==> src/rtl/ppu_pkg.sv <==
// ---------------------------------------------------------------------------
// ppu_pkg
// Shared definitions for the NES PPU-side blocks.
//   dma_state_t  : sprite-DMA engine state encoding
//   OAMDATA_ADDR : CPU address of the PPU OAMDATA register ($2004)
//   OAMDMA_ADDR  : CPU address of the sprite-DMA trigger register ($4014)
// ---------------------------------------------------------------------------
package ppu_pkg;

    typedef enum logic [2:0] {
        DMA_IDLE  = 3'd0,
        DMA_HALT  = 3'd1,
        DMA_ALIGN = 3'd2,
        DMA_READ  = 3'd3,
        DMA_WRITE = 3'd4
    } dma_state_t;

    localparam logic [15:0] OAMDATA_ADDR = 16'h2004;
    localparam logic [15:0] OAMDMA_ADDR  = 16'h4014;

endpackage : ppu_pkg

==> src/rtl/oam_dma_engine.sv <==
// ---------------------------------------------------------------------------
// oam_dma_engine
// Sprite-DMA initiator. A $4014 write halts the CPU, then the engine copies
// OAM_BYTES bytes from CPU page {dmaPage, 8'h00} into OAM through $2004.
// Reads are placed on get cycles and writes on put cycles; one ALIGN cycle is
// inserted when the HALT cycle itself falls on a get cycle.
//
// Ports:
//   clock        in   system clock
//   reset_n      in   asynchronous active-low reset
//   clock_EN     in   CPU-cycle enable; state only advances when high
//   dmaTrigger   in   CPU wrote $4014 this enabled cycle
//   dmaPage      in   [7:0] source page, sampled with dmaTrigger
//   busData_IN   in   [7:0] CPU-bus read data at the end of a READ cycle
//   cpuHalt      out  CPU RDY-low request (HALT through last WRITE)
//   busAddress   out  [15:0] DMA bus address in READ/WRITE
//   busRead      out  DMA owns the bus for a read
//   oamWrite_EN  out  OAMDATA write strobe
//   oamData_OUT  out  [7:0] byte written to OAM
//   dmaActive    out  engine is not IDLE
// ---------------------------------------------------------------------------
module oam_dma_engine
    import ppu_pkg::*;
#(
    parameter int OAM_BYTES = 256
) (
    input  logic        clock,
    input  logic        reset_n,
    input  logic        clock_EN,
    input  logic        dmaTrigger,
    input  logic [7:0]  dmaPage,
    input  logic [7:0]  busData_IN,
    output logic        cpuHalt,
    output logic [15:0] busAddress,
    output logic        busRead,
    output logic        oamWrite_EN,
    output logic [7:0]  oamData_OUT,
    output logic        dmaActive
);

    localparam logic [7:0] LAST_BYTE = 8'(OAM_BYTES - 1);

    dma_state_t  state_q,       state_d;
    logic [7:0]  page_q,        page_d;
    logic [7:0]  count_q,       count_d;
    logic [7:0]  data_q,        data_d;
    logic        get_cycle_q,   get_cycle_d;

    logic        cpu_halt_q,    cpu_halt_d;
    logic [15:0] bus_address_q, bus_address_d;
    logic        bus_read_q,    bus_read_d;
    logic        oam_write_q,   oam_write_d;
    logic [7:0]  oam_data_q,    oam_data_d;
    logic        dma_active_q,  dma_active_d;

    // Next-state, page/count/data latches and get/put phase tracking.
    always_comb begin
        state_d     = state_q;
        page_d      = page_q;
        count_d     = count_q;
        data_d      = data_q;
        get_cycle_d = get_cycle_q;
        if (clock_EN) begin
            get_cycle_d = ~get_cycle_q;
            case (state_q)
                DMA_IDLE: begin
                    if (dmaTrigger) begin
                        state_d = DMA_HALT;
                        page_d  = dmaPage;
                        count_d = 8'h00;
                    end else begin
                        state_d = DMA_IDLE;
                    end
                end
                DMA_HALT: begin
                    // A HALT on a get cycle leaves the next cycle as a put,
                    // so burn one ALIGN cycle to land the first read on a get.
                    if (get_cycle_q) begin
                        state_d = DMA_ALIGN;
                    end else begin
                        state_d = DMA_READ;
                    end
                end
                DMA_ALIGN: begin
                    state_d = DMA_READ;
                end
                DMA_READ: begin
                    data_d  = busData_IN;
                    state_d = DMA_WRITE;
                end
                DMA_WRITE: begin
                    count_d = count_q + 8'd1;
                    if (count_q == LAST_BYTE) begin
                        state_d = DMA_IDLE;
                    end else begin
                        state_d = DMA_READ;
                    end
                end
                default: begin
                    state_d = DMA_IDLE;
                end
            endcase
        end else begin
            state_d = state_q;
        end
    end

    // Moore output decode of the next state, so the registered outputs line
    // up exactly with the state register and freeze while clock_EN is low.
    always_comb begin
        cpu_halt_d    = 1'b0;
        bus_address_d = 16'h0000;
        bus_read_d    = 1'b0;
        oam_write_d   = 1'b0;
        oam_data_d    = 8'h00;
        dma_active_d  = 1'b0;
        case (state_d)
            DMA_IDLE: begin
                cpu_halt_d   = 1'b0;
                dma_active_d = 1'b0;
            end
            DMA_HALT, DMA_ALIGN: begin
                cpu_halt_d   = 1'b1;
                dma_active_d = 1'b1;
            end
            DMA_READ: begin
                cpu_halt_d    = 1'b1;
                dma_active_d  = 1'b1;
                bus_read_d    = 1'b1;
                bus_address_d = {page_d, count_d};
            end
            DMA_WRITE: begin
                cpu_halt_d    = 1'b1;
                dma_active_d  = 1'b1;
                oam_write_d   = 1'b1;
                bus_address_d = OAMDATA_ADDR;
                oam_data_d    = data_d;
            end
            default: begin
                cpu_halt_d   = 1'b0;
                dma_active_d = 1'b0;
            end
        endcase
    end

    // State, datapath and registered outputs.
    always_ff @(posedge clock or negedge reset_n) begin
        if (!reset_n) begin
            state_q       <= DMA_IDLE;
            page_q        <= 8'h00;
            count_q       <= 8'h00;
            data_q        <= 8'h00;
            get_cycle_q   <= 1'b1;
            cpu_halt_q    <= 1'b0;
            bus_address_q <= 16'h0000;
            bus_read_q    <= 1'b0;
            oam_write_q   <= 1'b0;
            oam_data_q    <= 8'h00;
            dma_active_q  <= 1'b0;
        end else begin
            state_q       <= state_d;
            page_q        <= page_d;
            count_q       <= count_d;
            data_q        <= data_d;
            get_cycle_q   <= get_cycle_d;
            cpu_halt_q    <= cpu_halt_d;
            bus_address_q <= bus_address_d;
            bus_read_q    <= bus_read_d;
            oam_write_q   <= oam_write_d;
            oam_data_q    <= oam_data_d;
            dma_active_q  <= dma_active_d;
        end
    end

    assign cpuHalt     = cpu_halt_q;
    assign busAddress  = bus_address_q;
    assign busRead     = bus_read_q;
    assign oamWrite_EN = oam_write_q;
    assign oamData_OUT = oam_data_q;
    assign dmaActive   = dma_active_q;

endmodule : oam_dma_engine

==> config.mk <==
export PLATFORM = ihp-sg13g2
export DESIGN_NAME = oam_dma_engine
export DESIGN_NICKNAME = d
export VERILOG_FILES = /design/src/rtl/ppu_pkg.sv /design/src/rtl/oam_dma_engine.sv
export SDC_FILE = /design/constraint.sdc
export NUM_CORES = 1
export LEC_CHECK = 0
export BUFFER_PORTS_ARGS = -buffer_cell sg13g2_buf_2
export CAP_MARGIN = 20
export CORE_MARGIN = 30
export CORE_UTILIZATION = 49
export DETAILED_ROUTE_END_ITERATION = 10
export HOLD_SLACK_MARGIN = 0.1
export PLACE_DENSITY_LB_ADDON = 0.05
export SYNTH_ARGS = -nofsm -noshare
export SYNTH_HDL_FRONTEND = slang
export SYNTH_SLANG_ARGS = --single-unit
==> constraint.sdc <==
create_clock -name clock -period 1.04 [get_ports clock]
set_input_delay 0.208 -clock clock [delete_from_list [all_inputs] [get_ports clock]]
set_output_delay 0.208 -clock clock [all_outputs]
set_load 0.02 [all_outputs]
# Word-level counts from Yosys, hierarchy flattened

Cells that the tools add are included.

Bits in registers: 55
Input port bits: 20
Output and inout bits: 28
Logic and storage cells: 41

Add/sub/neg operators: 1
Eq/ne operators: 9
Multiplexer cells: 18
Bitwise gates (word level): 1
Reductions and logical operators: 2

Operators by type and width:

| operator                                      | count |
|---|---|
| two-way mux 8 bit                             | 8 |
| case mux 16 bit (2 select lines)              | 1 |
| case mux 8 bit (2 select lines)               | 1 |
| case mux 3 bit (5 select lines)               | 1 |
| == test 3 x 2 -> 1 bit, second input constant | 4 |
| adder 8 x 1 -> 8 bit, second input constant   | 1 |
| == test 8 bit, second input constant          | 1 |
| == test 3 x 1 -> 1 bit, second input constant | 2 |
| == test 3 bit, second input constant          | 2 |
| two-way mux 1 bit                             | 5 |
| OR reduction 4 bit                            | 1 |
| logical NOT 3 bit                             | 1 |
| two-way mux 3 bit                             | 1 |
| two-way mux 2 bit                             | 1 |
| NOT 1 bit                                     | 1 |

# Longest topological paths before layout

Depth after elaboration: 7
Depth in mapped cells: 7
Depth with buffers taken out: 5

# Worst setup path before layout

Ideal clock, no wire load.

Kind: register -> register
From: register count_q[0]
To: register bus_address_q[2] (netlist: busAddress[2])
Library setup time: 0.129 ns
Data arrival time: 0.997 ns
Required time: 0.911 ns
Path slack: -0.086 ns
Stages on the path, launching flop included: 7
Buffers on the path: 1
Clock period less this slack: 1.126 ns
Cell sequence: dfrbpq_1 > and4_1 > nand4_1 > a221oi_1 > o21ai_1 > buf_4 > o21ai_1

Cells in the longest elaborated chain, start to end: 6
Elaborated cells on any way between the ends: 10
Classes of those cells: add/sub: 1; eq/ne: 3; mux: 6

Ends and longest elaborated chain:

| item                                                           | RTL line              | RTL |
|---|---|---|
| start, declared                                                | oam_dma_engine.sv:45  | `logic [7:0] count_q, count_d;` |
| start signal, assigned                                         | oam_dma_engine.sv:163 | `count_q <= count_d;` |
| == test 8 bit                                                  | oam_dma_engine.sv:93  | `if (count_q == LAST_BYTE) begin` |
| two-way mux 2 bit                                              | oam_dma_engine.sv:93  |  |
| case mux 3 bit (5 select lines)                                | oam_dma_engine.sv:65  | `case (state_q)` |
| two-way mux 3 bit                                              | oam_dma_engine.sv:63  | `if (clock_EN) begin` |
| == test 3 bit / == test 3 x 2 -> 1 bit (equally long branches) | oam_dma_engine.sv:117 | `case (state_d)` |
| case mux 16 bit (2 select lines) *                             | oam_dma_engine.sv:117 |  |
| net bus_address_d[2]                                           | oam_dma_engine.sv:50  | `logic [15:0] bus_address_q, bus_address_d;` |
| end signal, assigned                                           | oam_dma_engine.sv:167 | `bus_address_q <= bus_address_d;` |
| end, declared                                                  | oam_dma_engine.sv:50  |  |

The timed path passes the listed nets; every way through them passes the cells marked *.
A chain may end at the register's enable or synchronous reset.

# Final worst setup path

From: register count_q[1]
To: register bus_address_q[2] (netlist: busAddress[2])

Same word-level chain as after synthesis.

==> out/metrics.yaml <==
sta:
  finClkSkew_ns: 0.00272
  max-slew-margin-rel_pct: 91.2
  finalHoldViolCount: 0
  worst_slew_pin_slew_ns: 0.222
  fanout_violations: 0
  setup_viol: 37
  finalWorstPathRequiredPeriod_ns: 1.20
  rsz0062_at_grt: "yes"
  setup_tns_ns: -3.65
  period_share_pct: 115
  slew_violations: 0
  fmaxAchievable_ghz: 0.835
  fin_ws_ns: -0.158
power_and_ir_drop:
  ir_drop_mv: 9.56
  powerDensity_nw_per_um2: 1290
  power.leakage_nw: 218
placed_design:
  finalWeightedCongestion: 0.511
  dp_hpwl_um: 6020
  port_buffers: 47
  place_ws_ns: -0.117
global_route:
  antenna_found_initial: 0
  grt_remaining_overflow: 0
  grtUsageTotal_pct: 4.59
  grt_pass1_wl_um: 12000
  grt_pass1_vias: 1805
  grt_start_max_net_pins: 9
floorplanning:
  boundaryPins: 48
  die_x_um: 152
  die_h_um: 152
  coreArea_um2: 8320
  taps: 0
  rows: 24
  start_util_pct: 49.9
  die_area_um2: 23100
drt:
  detail_route.wirelength_um: 7930
  drtIter0Drc: 113
  wire_per_inst_um: 25.2
  ant_nets: 0
  drcViolationCount: 0
  viasPerCell: 5.64
  dr.pass1.iters: 4
  via_count: 1772
status:
  run_status: "complete, but fails checks"
  failed_checks: "negative setup slack"
yosys:
  netlist_area_um2: 4150
  synth_top_area_share_pct: 64.9
  synth.distinct_cells: 30
  synth-compound-area-share_pct: 5.94
  synth_comb_area_leader: "simple AND/OR/NAND/NOR gates"
  yosys.area_share.simple_pct: 16.3
  synth-xor-area-share_pct: 0.700
  ys_ff_latch: 55
  ys_seq_area_share_pct: 64.9
  yosys-top-cells-area: "dfrbpq_1, mux2_1, nor2b_1"
  yosysWarningCount: 1
  synthMuxAreaShare_pct: 7.43
  synth_top_area_cell: "dfrbpq_1"
  avgSynthCellArea_um2: 21.8
  postSynthCellCount: 190
  syn_nets: 210
cells_and_area:
  n_antenna_cell: 0
  fin_nets: 329
  syn2layout_area_growth_pct: 31.0
  drive_above_1_share_pct: 36.9
clock_network:
  root_buffer: "buf_4"
  clkSlewWorstSetupHoldPaths_ns: 0.05
  numCtsBuffers: 9
  cts_max_level: 3
  clock_latency_ns: 0.24
  clockBufferDepth: 2
  cts_sinks: 55
  cts_tree: "done"
worst_setup_path:
  end_kind: "flop"
  critPathMaxStageDelay_ns: 0.22
  slowest_stage: "a221oi_1"
  path_max_fanout: 8
  start_kind: "flop"
  crit_required_ns: 1.15
  cp_common_cell: "o21ai_1"
  critPathKind: "flop to flop"
  r2r_setup_slack_ns: -0.16
  cp_data_arrival_time_ns: 1.31
  crit_chain: "and4_1 > nand4_1 > a221oi_1 > o21ai_1 > buf_4 > o21ai_1"
flow_run:
  cap_violations: 0
min_path:
  hp-class: "input port to flop"
-- kinds of logic (layout without fill, tap and decap cells) --
group                  count (synthesis)  in the layout
multiplexers                          17             17
flip-flops                            55             55
AO/OA/AOI/OAI                         25             25
XOR/XNOR                               2              2
buffers and inverters                 19            143
AND/OR/NAND/NOR                       72             72
-- per-layer routing --
layer / vias to the layer above / wire [µm] / share of wire [%] / track usage, %
Metal4: 0 / 218 / 2.8 / 0
Metal1: 922 / - / - / -
Metal3: 43 / 3300 / 42 / 7.06
Metal2: 807 / 4410 / 56 / 11.9
Metal5: - / 0 / 0 / 0
-- sequential cells by signal, summed over array words and instances (netlist names) --
name / flops
busRead: 1
oamWrite_EN: 1
get_cycle_q: 1
state_q: 3
page_q: 8
oamData_OUT: 8
dmaActive: 1
count_q: 8
busAddress: 16
data_q: 8
-- power breakdown --
part           switching, mW  internal (mW)  total (mW)
logic                  0.963           1.19        2.15
clock network          0.448          0.387       0.835
registers              0.161           3.84        4.00
-- cells in the mapped netlist --
master,number
nand2b_1,6
buf_4,1
nor3_2,1
nor2_1,12
and2_1,4
mux2_1,17
xnor2_1,1
or2_2,1
and4_1,1
dfrbpq_1,55
nor3_1,3
buf_2,2
a221oi_1,3
and3_1,1
xor2_1,1
nand4_1,1
or3_1,1
nor2b_1,16
buf_1,2
o21ai_1,11
nor2b_2,7
buf_8,4
inv_1,10
nand3b_1,1
nand3_1,2
a21oi_1,9
or2_1,4
nand2_1,8
a22oi_1,2
nor4_1,3
-- area by class of cell --
| type | count | area (µm²) |
|---|---|---|
| Clock buffer | 15 | 174 |
| Clock inverter | 1 | 5.44 |
| Fill cell | 401 | 2880 |
| Inverter | 10 | 59.9 |
| Multi-Input combinational cell | 116 | 1340 |
| Sequential cell | 55 | 2710 |
| Timing Repair Buffer | 117 | 1150 |
-- worst max-delay path: cells and delay by family (launching register included) --
family	cells	cell delay, ns
AND/OR/NAND/NOR	2	0.30
buffers and inverters	1	0.14
AO/OA/AOI/OAI	3	0.42
flip-flops	1	0.21
-- worst paths after layout --
path                                        to  cells after the start        start
worst min register to register     get_cycle_q                      1  get_cycle_q
max in group asynchronous            data_q[5]                      3      reset_n
min in group asynchronous       oamData_OUT[1]                      1      reset_n
worst min-delay path                 page_q[5]                      3   dmaPage[5]
worst max-delay path             busAddress[2]                      6   count_q[1]
worst max register to register   busAddress[2]                      6   count_q[1]
-- per-stage QoR --
step | std cells | hold WS [ns] | total power, mW | cell area (µm²) | utilization, %
floorplan | 190 | 0.266 | 5.28 | 4170 | -
global placement | 286 | 0.288 | 5.86 | 4960 | 59.6
detailed placement | 286 | 0.292 | 5.91 | 4960 | 59.6
CTS | 309 | 0.154 | 6.91 | 5290 | 63.6
global route | 314 | 0.160 | 7.29 | 5440 | 65.4
finish | 314 | 0.169 | 6.99 | 5440 | 65.4
-- cell usage in the layout, fill, tap and decap left out, types with 3 or more instances in the layout --
| cell type | synthesis | final |
|---|---|---|
| buf_1 | 2 | 48 |
| nor3_2 | 1 | 3 |
| inv_1 | 10 | 10 |
| and2_1 | 4 | 4 |
| or2_1 | 4 | 4 |
| o21ai_1 | 11 | 11 |
| nand2_2 | 0 | 3 |
| a221oi_1 | 3 | 3 |
| buf_2 | 2 | 61 |
| dfrbpq_1 | 55 | 49 |
| a21oi_2 | 0 | 3 |
| nand2_1 | 8 | 5 |
| nor2b_1 | 16 | 14 |
| buf_4 | 1 | 13 |
| nor2b_2 | 7 | 9 |
| buf_8 | 4 | 10 |
| dfrbpq_2 | 0 | 6 |
| mux2_1 | 17 | 17 |
| nand2b_1 | 6 | 6 |
| nor2_1 | 12 | 10 |
| a21oi_1 | 9 | 6 |
-- timing repair --
action,CTS,global route
hold buffers,0,0
pin swaps,7,17
resized for setup,16,20
setup buffers,7,9
setup endpoints to repair,43,52
(Power assumes the default switching activity.)
